**src/rtl/alu_pkg.sv**
```systemverilog
// Shared opcode, ALU control and state encodings for the ALU issue block.
// Imported by alu_op_decode and alu_issue.
package alu_pkg;

  localparam logic [3:0] OP_AND     = 4'd0;
  localparam logic [3:0] OP_OR      = 4'd1;
  localparam logic [3:0] OP_ADD     = 4'd2;
  localparam logic [3:0] OP_SUB     = 4'd3;
  localparam logic [3:0] OP_NOR     = 4'd4;
  localparam logic [3:0] OP_NAND    = 4'd5;
  localparam logic [3:0] OP_SLT     = 4'd6;
  localparam logic [3:0] OP_SGT     = 4'd7;
  localparam logic [3:0] OP_SLE     = 4'd8;
  localparam logic [3:0] OP_SGE     = 4'd9;
  localparam logic [3:0] OP_SEQ     = 4'd10;
  localparam logic [3:0] OP_SNE     = 4'd11;
  localparam logic [3:0] OP_ABSDIFF = 4'd12;

  // ctrl[3]=A_invert, ctrl[2]=B_invert/cin, ctrl[1:0]=operation
  localparam logic [3:0] CTRL_AND  = 4'b0000;
  localparam logic [3:0] CTRL_OR   = 4'b0001;
  localparam logic [3:0] CTRL_ADD  = 4'b0010;
  localparam logic [3:0] CTRL_SUB  = 4'b0110;
  localparam logic [3:0] CTRL_SLT  = 4'b0111;
  localparam logic [3:0] CTRL_NOR  = 4'b1100;
  localparam logic [3:0] CTRL_NAND = 4'b1101;

  localparam logic [2:0] BONUS_SLT  = 3'b000;
  localparam logic [2:0] BONUS_SGT  = 3'b001;
  localparam logic [2:0] BONUS_SLE  = 3'b010;
  localparam logic [2:0] BONUS_SGE  = 3'b011;
  localparam logic [2:0] BONUS_SNE  = 3'b100;
  localparam logic [2:0] BONUS_SEQ  = 3'b110;
  localparam logic [2:0] BONUS_NONE = 3'b111;

  typedef enum logic [1:0] {
    ST_IDLE,
    ST_EXEC1,
    ST_EXEC2,
    ST_RESP
  } state_e;

endpackage

```
**src/rtl/alu_op_decode.sv**
```systemverilog
// Combinational opcode decoder: op_i -> ALU ctrl_o, bonus_o, illegal_o.
// Illegal opcodes decode to a harmless AND/NONE with illegal_o=1.
module alu_op_decode
  import alu_pkg::*;
#(
  parameter int OPW = 4
) (
  input  logic [OPW-1:0] op_i,
  output logic [3:0]     ctrl_o,
  output logic [2:0]     bonus_o,
  output logic           illegal_o
);

  always_comb begin
    ctrl_o    = CTRL_AND;
    bonus_o   = BONUS_NONE;
    illegal_o = 1'b0;
    unique case (op_i)
      OP_AND:     ctrl_o = CTRL_AND;
      OP_OR:      ctrl_o = CTRL_OR;
      OP_ADD:     ctrl_o = CTRL_ADD;
      OP_SUB:     ctrl_o = CTRL_SUB;
      OP_NOR:     ctrl_o = CTRL_NOR;
      OP_NAND:    ctrl_o = CTRL_NAND;
      OP_SLT: begin
        ctrl_o  = CTRL_SLT;
        bonus_o = BONUS_SLT;
      end
      OP_SGT: begin
        ctrl_o  = CTRL_SLT;
        bonus_o = BONUS_SGT;
      end
      OP_SLE: begin
        ctrl_o  = CTRL_SLT;
        bonus_o = BONUS_SLE;
      end
      OP_SGE: begin
        ctrl_o  = CTRL_SLT;
        bonus_o = BONUS_SGE;
      end
      OP_SEQ: begin
        ctrl_o  = CTRL_SLT;
        bonus_o = BONUS_SEQ;
      end
      OP_SNE: begin
        ctrl_o  = CTRL_SLT;
        bonus_o = BONUS_SNE;
      end
      OP_ABSDIFF: ctrl_o = CTRL_SUB;
      default:    illegal_o = 1'b1;
    endcase
  end

endmodule

```
**src/rtl/alu_issue.sv**
```systemverilog
// Issue/writeback front end for the ripple ALU: req handshake in,
// one or two ALU passes, registered result/flags out on rsp handshake.
module alu_issue
  import alu_pkg::*;
#(
  parameter int WIDTH = 32,
  parameter int OPW   = 4
) (
  input  logic             clk,
  input  logic             rst_n,
  input  logic             req_valid,
  output logic             req_ready,
  input  logic [OPW-1:0]   req_op,
  input  logic [WIDTH-1:0] req_a,
  input  logic [WIDTH-1:0] req_b,
  output logic [WIDTH-1:0] alu_src1,
  output logic [WIDTH-1:0] alu_src2,
  output logic [3:0]       alu_ctrl,
  output logic [2:0]       alu_bonus,
  input  logic [WIDTH-1:0] alu_result,
  input  logic             alu_zero,
  input  logic             alu_cout,
  input  logic             alu_ovf,
  output logic             rsp_valid,
  input  logic             rsp_ready,
  output logic [WIDTH-1:0] rsp_data,
  output logic             rsp_zero,
  output logic             rsp_cout,
  output logic             rsp_ovf,
  output logic             rsp_err
);

  state_e           state_q, state_d;
  logic [OPW-1:0]   op_q, op_d;
  logic [WIDTH-1:0] a_q, a_d;
  logic [WIDTH-1:0] b_q, b_d;
  logic [WIDTH-1:0] data_q, data_d;
  logic             zero_q, zero_d;
  logic             cout_q, cout_d;
  logic             ovf_q, ovf_d;
  logic             err_q, err_d;

  logic [3:0]       dec_ctrl;
  logic [2:0]       dec_bonus;
  logic             dec_illegal;

  alu_op_decode #(
    .OPW(OPW)
  ) u_dec (
    .op_i      (op_q),
    .ctrl_o    (dec_ctrl),
    .bonus_o   (dec_bonus),
    .illegal_o (dec_illegal)
  );

  always_ff @(posedge clk) begin
    if (!rst_n) begin
      state_q <= ST_IDLE;
      op_q    <= '0;
      a_q     <= '0;
      b_q     <= '0;
      data_q  <= '0;
      zero_q  <= 1'b0;
      cout_q  <= 1'b0;
      ovf_q   <= 1'b0;
      err_q   <= 1'b0;
    end else begin
      state_q <= state_d;
      op_q    <= op_d;
      a_q     <= a_d;
      b_q     <= b_d;
      data_q  <= data_d;
      zero_q  <= zero_d;
      cout_q  <= cout_d;
      ovf_q   <= ovf_d;
      err_q   <= err_d;
    end
  end

  always_comb begin
    state_d   = state_q;
    op_d      = op_q;
    a_d       = a_q;
    b_d       = b_q;
    data_d    = data_q;
    zero_d    = zero_q;
    cout_d    = cout_q;
    ovf_d     = ovf_q;
    err_d     = err_q;
    alu_ctrl  = CTRL_AND;
    alu_bonus = BONUS_NONE;
    alu_src1  = a_q;
    alu_src2  = b_q;
    unique case (state_q)
      ST_IDLE: begin
        if (req_valid) begin
          op_d    = req_op;
          a_d     = req_a;
          b_d     = req_b;
          state_d = ST_EXEC1;
        end
      end
      ST_EXEC1: begin
        alu_ctrl  = dec_ctrl;
        alu_bonus = dec_bonus;
        state_d   = ST_RESP;
        if (dec_illegal) begin
          data_d = '0;
          zero_d = 1'b0;
          cout_d = 1'b0;
          ovf_d  = 1'b0;
          err_d  = 1'b1;
        end else begin
          data_d = alu_result;
          zero_d = alu_zero;
          cout_d = alu_cout;
          ovf_d  = alu_ovf;
          err_d  = 1'b0;
          // negative raw a-b: redo as b-a
          if (op_q == OP_ABSDIFF && alu_result[WIDTH-1])
            state_d = ST_EXEC2;
        end
      end
      ST_EXEC2: begin
        alu_ctrl = CTRL_SUB;
        alu_src1 = b_q;
        alu_src2 = a_q;
        data_d   = alu_result;
        zero_d   = alu_zero;
        cout_d   = alu_cout;
        ovf_d    = alu_ovf;
        state_d  = ST_RESP;
      end
      ST_RESP: begin
        if (rsp_ready)
          state_d = ST_IDLE;
      end
    endcase
  end

  // gated so ready stays low while reset is held
  assign req_ready = rst_n & (state_q == ST_IDLE);
  assign rsp_valid = (state_q == ST_RESP);
  assign rsp_data  = data_q;
  assign rsp_zero  = zero_q;
  assign rsp_cout  = cout_q;
  assign rsp_ovf   = ovf_q;
  assign rsp_err   = err_q;

endmodule

```
**config.mk**
```make
export PLATFORM = ihp-sg13g2
export DESIGN_NAME = alu_issue
export DESIGN_NICKNAME = d
export VERILOG_FILES = /design/src/rtl/alu_pkg.sv /design/src/rtl/alu_op_decode.sv /design/src/rtl/alu_issue.sv
export SDC_FILE = /design/constraint.sdc
export NUM_CORES = 1
export LEC_CHECK = 0
export ABC_AREA = 0
export BUFFER_PORTS_ARGS = -buffer_cell sg13g2_buf_4
export CAP_MARGIN = 20
export CORE_MARGIN = 17
export CORE_UTILIZATION = 47
export DETAILED_ROUTE_END_ITERATION = 12
export PLACE_DENSITY = 0.79
export SLEW_MARGIN = 20
export SYNTH_ARGS = -nofsm -noshare
export SYNTH_HDL_FRONTEND = slang
export SYNTH_HIERARCHICAL = 1
export SYNTH_SLANG_ARGS = --single-unit
export TNS_END_PERCENT = 100
```
**constraint.sdc**
```tcl
create_clock -name clk -period 1.1 [get_ports clk]
set_input_delay 0.165 -clock clk [delete_from_list [all_inputs] [get_ports clk]]
set_output_delay 0.165 -clock clk [all_outputs]
set_load 0.01 [all_outputs]
```
==> results.cfg, run 1 <==
[outcome]
outcome = finished with violations
violations = fanout limit, setup timing

[power_and_ir_drop]
seq_power_share = 0.504
p_total_mw = 11.5
power_frac_comb = 0.207
p_int_mw = 9.22
power_frac_clock = 0.289
ir_worst_vdd_v = 0.0111
p_leak_nw = 487
p_sw_mw = 2.27
p_per_area_nw_per_um2 = 707
swShare = 0.198

[floorplan]
start_util = 0.488
taps = 0
fp.dieW_um = 183
die_h_um = 183
dieArea_um2 = 33400
core_area_um2 = 21300
rows = 38
ioPinCount = 216

[route]
wl_metal4_um = 1010
wl_per_cell_um = 27.4
drc = 0
avgViaCountPerCell = 5.63
dr.pass1.iters = 5
wl_metal2_um = 15000
wl_metal3_um = 11600
vias = 5671
drt_iter0_drc = 317
routed_wirelength_um = 27700
drtAntennaViolNets = 0

[clock_tree]
hold_buffers = 0
cts-buffers-inserted = 17
clock_latency_ns = 0.30
clockBufferDepth = 2
cts_tree = done
numClockSinks = 106
cts_htree_levels = 4
ctsRootBufferMaster = buf_8
clkSlewWorstSetupHoldPaths_ns = 0.03

[yosys]
yosysMostFrequentCell = dfrbpq_1
syn_inst = 596
synthSimpleGateAreaFrac = 0.120
synth_comb_area_leader = compound AO/OA/AOI/OAI gates
synthesis.area_um2 = 10400
synth_compound_area_frac = 0.164
synth_commonest_cells = dfrbpq_1, o21ai_1, nand3_1
yosysSeqAreaShare = 0.500
yosys-top-cells-area = dfrbpq_1, mux2_1, o21ai_1
synth.top_cell.area_share = 0.500
syn_area_per_cell_um2 = 17.4
synth_area_leader_cell = dfrbpq_1
synth-xor-area-share = 0.00140
ys_ff_latch = 106
synthMuxAreaShare = 0.112
ys.flop_type = dfrbpq_1
yosysWarnings = 4
yosysUniqueCellTypes = 29

[worst_setup_path]
cp-start-kind = flop
critical_path.endpoint_type = output port
critical_path_arrival_ns = 1.15
r2r_cells = 8
critPathKind = reg -> out
critPathMaxFanout = 8
required_ns = 0.94
r2r_slack_ns = -0.01
rr_endpoint = rsp_data[29]
r2r-start = state_q[0]

[min_path]
hold_class = in -> reg
whs_path_depth = 2
hold_end = state_q[1]
min-delay-start = rsp_ready

[final_layout]
area_delta_synth_final_pct = 56.5
final_util = 0.763
layout-drive-gt1-share = 0.325
nNetsFinal = 1111
n_antenna_cell = 0

[placed_design]
place.port_buffers = 215
dpl_worst_slack_ns = 0.00984
hpwl_um = 21300
globalplace.congestion = 0.561

[timing]
rsz0062_at_grt = yes
fin_crit_ns = 1.32
tns_ns = -13.04
fmax_ghz = 0.758
setup_violations = 77
hold_viol = 0
slew_viol_final = 0
fin_skew_ns = 0.0101
drv_fanout = 1
relSlewSlack = 0.928
fin_ws_ns = -0.219
period_share = 1.20
worstMarginPinSlew_ns = 0.180

[global_routing]
grt_pass1_vias = 5885
grt_overflow = 0
antenna_found_initial = 0
grt_max_degree = 17
grt_pass1_wl_um = 41200
grt_usage = 0.107

[run]
max-cap-violations = 0
## through the flow
step | instances | hold slack (ns) | area (µm²)
after floorplan | 701 | 0.236 | 11100
after global placement | 957 | 0.281 | 14500
after detailed placement | 957 | 0.286 | 14500
after CTS | 998 | 0.0104 | 15900
after global routing | 1008 | 0.00728 | 16300
final | 1008 | 0.0199 | 16300
## cell usage in the layout (no fill, tap or decap), drive strengths merged, types with 5 or more instances in the layout
master  synthesis  routed
mux2           64      64
nor2b           5       5
dfrbpq        106     106
buf            63     364
nand3         103     103
o21ai         104     104
nand2b          8       8
tiehi           1     106
inv            40      46
a21oi          75      75
## cells by family (layout without fill, tap and decap cells)
group,count (synthesis),count (layout)
AO/OA/AOI/OAI,185,185
AND/OR/NAND/NOR,136,136
flip-flops,106,106
buffers and inverters,103,410
multiplexers,64,64
other,1,106
XOR/XNOR,1,1
## cell type report
cell class	count	area [µm²]
Clock inverter	6	32.7
Fill cell	855	5050
Inverter	40	220
Sequential cell	106	5200
Clock buffer	17	749
Timing Repair Buffer	347	5140
Multi-Input combinational cell	386	4150
Tie cell	106	769
## power groups by stage
| stage | clock network (mW) | logic (mW) | registers, mW |
|---|---|---|---|
| detailed placement | 0 | 1.93 | 5.83 |
| global placement | 0 | 1.88 | 5.82 |
| finish | 3.31 | 2.38 | 5.79 |
| global route | 3.51 | 2.55 | 5.81 |
| floorplan | 0 | 1.04 | 5.81 |
| CTS | 3.37 | 2.20 | 5.79 |
## worst max-delay path: stages, from the launching register on
cell and delay (ns):
dfrbpq_1 0.18, nor2b_2 0.13, buf_2 0.11, buf_8 0.10, buf_16 0.08, mux2_1 0.17, buf_4 0.09
## flip-flops by register name, indices dropped and copies added (netlist names)
signal,flops
a_q,32
b_q,32
rsp_data,32
op_q,4
state_q,2
rsp_cout,1
rsp_err,1
rsp_ovf,1
rsp_zero,1
## worst max path at each step
stage,from,endpoint,slack (ns),depth (start not counted)
after global routing,state_q[1],alu_src2[29],-0.27,6
after detailed placement,state_q[1],alu_src2[27],0.01,5
final,state_q[1],alu_src2[29],-0.22,6
after CTS,state_q[1],alu_src2[27],-0.22,6
after global placement,state_q[1],b_q[15],0.05,6
after floorplan,op_q[1],rsp_data[10],0.11,7
## layer usage
layer,track usage,part of all wire
Metal3,0.162,0.42
Metal5,0,0
Metal2,0.279,0.54
Metal4,0.00134,0.037
## timing repair
item                                    4_1_cts  5_1_grt
endpoints found under the setup margin       72      159
setup buffers                                18       14
pin swaps                                     9        7
resized for setup                            65       47
Note: power is estimated with default switching activity, not from simulation.
==> run 2, diff against run 1 <==
==> constraint.sdc (replaced) <==
create_clock -name clk -period 1.1 [get_ports clk]
set_input_delay 0.165 -clock clk [delete_from_list [all_inputs] [get_ports clk]]
set_output_delay 0.165 -clock clk [all_outputs]
set_load 0.02 [all_outputs]
==> run 2 against run 1 <==
The flow still finishes with violations (fanout limit, setup timing). Clock skew fell by 0.0042 ns. Worst setup slack got worse by 0.035 ns. Final area fell by 0.93%. Final cell count fell by 0.69%. Largest cell class unchanged. First-iteration DRC count rose by 11%. Critical endpoint is now alu_src2[21]. Combinational power rose by 3%. Largest power group unchanged.
==> results.cfg, run 2 (synthesis gave the netlist of run 1 again) <==
[run]
max-cap-violations = 0

[floorplan]
start_util = 0.488
core_area_um2 = 21300
die_h_um = 183
dieArea_um2 = 33400
taps = 0
ioPinCount = 216
rows = 38
fp.dieW_um = 183

[power_and_ir_drop]
p_per_area_nw_per_um2 = 719
p_leak_nw = 491
seq_power_share = 0.500
swShare = 0.208
p_total_mw = 11.6
p_int_mw = 9.18
p_sw_mw = 2.41
ir_worst_vdd_v = 0.0172
power_frac_clock = 0.289
power_frac_comb = 0.210

[global_routing]
grt_overflow = 0
antenna_found_initial = 0
grt_pass1_vias = 5771
grt_pass1_wl_um = 40900
grt_usage = 0.107
grt_max_degree = 17

[final_layout]
nNetsFinal = 1104
layout-drive-gt1-share = 0.318
n_antenna_cell = 0
area_delta_synth_final_pct = 55.1
final_util = 0.756
final_common_cell = buf_4
final_cell_mix = buf_4, tiehi, o21ai_1
stdcell_count = 1001

[clock_tree]
ctsRootBufferMaster = buf_8
cts_htree_levels = 4
numClockSinks = 106
cts-buffers-inserted = 17
clkSlewWorstSetupHoldPaths_ns = 0.03
cts_tree = done
clock_latency_ns = 0.30
clockBufferDepth = 2

[placed_design]
globalplace.congestion = 0.573
dp_cells = 959
dpl_worst_slack_ns = -0.279
hpwl_um = 21400
place.port_buffers = 215

[outcome]
outcome = finished with violations
violations = fanout limit, setup timing

[timing]
slew_viol_final = 0
fmax_ghz = 0.738
drv_fanout = 1
hold_viol = 0
relSlewSlack = 0.921
period_share = 1.23
setup_violations = 141
worstMarginPinSlew_ns = 0.198
rsz0062_at_grt = yes
fin_crit_ns = 1.35
fin_skew_ns = 0.00589
fin_ws_ns = -0.254
whs_ns = 0.0372

[worst_setup_path]
cp-start-kind = flop
critPathKind = reg -> out
critPathMaxFanout = 7
critical_path.endpoint_type = output port
critical_path_arrival_ns = 1.19
required_ns = 0.94

[route]
drc = 0
avgViaCountPerCell = 5.52
routed_wirelength_um = 27000
drtAntennaViolNets = 0
wl_per_cell_um = 27.0
drt_iter0_drc = 352
vias = 5530
dr.pass1.iters = 4

[min_path]
hold_class = in -> reg
## run 2: changes by cell type in the layout (fill, tap and decap cells not counted), sizes merged
cell,delta
buf,-8
dlygate4sd3,+1
## run 2: area by class of cell
type	count	area [µm²]
Sequential cell	106	5200
Fill cell	854	5200
Timing Repair Buffer	340	4990
Multi-Input combinational cell	386	4150
Tie cell	106	769
Clock buffer	17	749
Inverter	40	220
Clock inverter	6	32.7
## run 2: worst max-delay path: stages (launching register included)
cell and delay (ns):
dfrbpq_2 0.19, nor2b_2 0.15, buf_2 0.12, buf_8 0.09, buf_2 0.09, mux2_1 0.16, buf_4 0.09
## run 2: repair_timing
| action | 4_1_cts | 5_1_grt |
|---|---|---|
| setup endpoints to repair | 72 | 169 |
| setup buffers | 11 | 9 |
| hold buffers | 1 | 0 |
| resized for setup | 60 | 43 |
| hold endpoints to repair | 1 | 0 |
| pin swaps | 7 | 25 |
## run 2: power by group through the flow
| stage | clock (mW) | sequential, mW | combinational [mW] |
|---|---|---|---|
| 2_1_floorplan | 0 | 5.87 | 1.12 |
| 3_3_place_gp | 0 | 5.82 | 2.01 |
| 3_5_place_dp | 0 | 5.84 | 2.06 |
| 4_1_cts | 3.38 | 5.80 | 2.27 |
| 5_1_grt | 3.53 | 5.82 | 2.60 |
| 6_report | 3.35 | 5.80 | 2.44 |
## run 2: final timing paths
check	startpoint	endpoint	slack (ns)	depth (start not counted)
hold / removal	rst_n	state_q[1]	0.04	3
setup reg to reg	state_q[1]	a_q[30]	-0.15	10
hold reg to reg	rsp_data[11]	rsp_data[11]	0.29	2
setup / recovery	state_q[1]	alu_src2[21]	-0.25	6
## run 2: per-stage QoR
step / cell area, µm² / TNS [ns]
final: 16100 / -18.61
after global routing: 16100 / -30.34
after global placement: 14400 / 0
after CTS: 15800 / -16.55
after detailed placement: 14400 / -7.78
after floorplan: 11100 / 0
## run 2: metal layers
layer | part of all wire | track usage | routed length (µm)
Metal2 | 0.56 | 0.282 | 15100
Metal3 | 0.42 | 0.160 | 11400
Metal4 | 0.017 | 0.000938 | 463
Metal5 | 0.00044 | 0 | 12
==> run 3, diff against run 2 <==
- REMOVE_ABC_BUFFERS: unset -> 1
==> run 3 against run 2 <==
The flow still finishes with violations (fanout limit, setup timing). First-iteration DRC count fell by 23%. Final cell count is the same. Critical endpoint is now alu_src1[17]. Combinational power about the same. Non-clock buffer count unchanged. Global-route usage decreased by 0.16 points. Die area did not move.
==> results.cfg, run 3 (synthesis gave the netlist of run 1 again) <==
[outcome]
outcome = finished with violations
violations = fanout limit, setup timing

[clock_tree]
hold_buffers = 0
cts_htree_levels = 4
clock_latency_ns = 0.30
clkSlewWorstSetupHoldPaths_ns = 0.03
ctsRootBufferMaster = buf_8
cts_tree = done
cts-buffers-inserted = 17
clockBufferDepth = 2
numClockSinks = 106

[power_and_ir_drop]
p_per_area_nw_per_um2 = 718
p_leak_nw = 490
p_total_mw = 11.6
ir_worst_vdd_v = 0.0135

[global_routing]
grt_usage = 0.106
grt_overflow = 0
antenna_found_initial = 0
grt_pass1_wl_um = 40500
grt_max_degree = 17
grt_pass1_vias = 5770

[final_layout]
final_common_cell = buf_4
area_delta_synth_final_pct = 54.9
stdcell_count = 1001
nNetsFinal = 1104
n_antenna_cell = 0
layout-drive-gt1-share = 0.321
final_cell_mix = buf_4, tiehi, o21ai_1

[floorplan]
start_util = 0.488
rows = 38
core_area_um2 = 21300
dieArea_um2 = 33400
fp.dieW_um = 183
ioPinCount = 216
die_h_um = 183
taps = 0

[route]
avgViaCountPerCell = 5.48
wl_per_cell_um = 27.0
vias = 5481
drt_iter0_drc = 270
dr.pass1.iters = 4
drc = 0
drtAntennaViolNets = 0
routed_wirelength_um = 27100

[worst_setup_path]
path_common_cell = buf_8
path_cells = nor2b_2, buf_8, buf_1, buf_8, mux2_1, buf_4
critPathKind = reg -> out
cp-start-kind = flop
r2r-start = state_q[1]
slowest_stage = dfrbpq_2
critical_path.endpoint_type = output port
critical_path_arrival_ns = 1.16
required_ns = 0.94
crit_path_start = state_q[1]
max_stage_delay_ns = 0.19
r2r_slack_ns = -0.11
critPathMaxFanout = 5

[timing]
drv_fanout = 1
fin_crit_ns = 1.33
worstMarginPinSlew_ns = 0.195
fin_ws_ns = -0.227
fmax_ghz = 0.753
period_share = 1.21
fin_skew_ns = 0.00697
rsz0062_at_grt = yes
whs_ns = 0.0414
slew_viol_final = 0
relSlewSlack = 0.922
setup_violations = 142
hold_viol = 0

[placed_design]
place.port_buffers = 215
dp_cells = 957
globalplace.congestion = 0.598
hpwl_um = 21700

[min_path]
hold_class = in -> reg
min-delay-start = req_b[19]

[run]
max-cap-violations = 0
run 3: cell count changes in the layout (fill, tap and decap cells not counted), moves of 2 or more:
cell,change
a21oi_1,-3
a21oi_2,+3
buf_1,+2
buf_4,+2
buf_8,-2
run 3: worst max-delay path: cells and delay by family, from the launching register on:
kind / cells / cell delay, ns
flops: 1 / 0.19
mux: 1 / 0.16
buf+inv: 4 / 0.37
simple gates: 1 / 0.14
run 3: worst paths after layout:
| path | cells after the start | to |
|---|---|---|
| min reg2reg | 2 | rsp_data[3] |
| min | 3 | b_q[19] |
| max | 6 | alu_src1[17] |
| max reg2reg | 10 | rsp_data[17] |
run 3: timing repair:
action / 4_1_cts / 5_1_grt
resized for setup: 42 / 55
setup buffers: 11 / 10
setup endpoints to repair: 73 / 167
pin swaps: 2 / 36
run 3: area by class of cell:
type	count	area [µm²]
clock buffer	17	749
clock inverter	6	32.7
fill	876	5210
inverter	40	220
multi-input combinational	386	4160
sequential	106	5200
tie	106	769
timing repair buffer	340	4960
run 3: layer usage:
layer	track usage	wire length, µm	vias up
Metal4	0.00107	659	0
Metal5	0	0	-
Metal3	0.173	12400	105
Metal1	-	-	2878
Metal2	0.258	14000	2498
run 3: per-stage QoR:
step / utilization / cell area (µm²) / setup slack, ns / TNS [ns]
2_1_floorplan: - / 10300 / -1.59 / -165.89
3_3_place_gp: 0.677 / 14400 / 0.0570 / 0
3_5_place_dp: 0.677 / 14400 / 0.00380 / 0
4_1_cts: 0.734 / 15600 / -0.236 / -13.45
5_1_grt: 0.755 / 16100 / -0.275 / -26.44
6_report: 0.755 / 16100 / -0.227 / -16.74
run 3: power breakdown:
| group | switching (mW) | internal, mW | total [mW] |
|---|---|---|---|
| Combinational | 1.11 | 1.33 | 2.45 |
| Clock | 1.12 | 2.19 | 3.32 |
| Sequential | 0.150 | 5.64 | 5.79 |
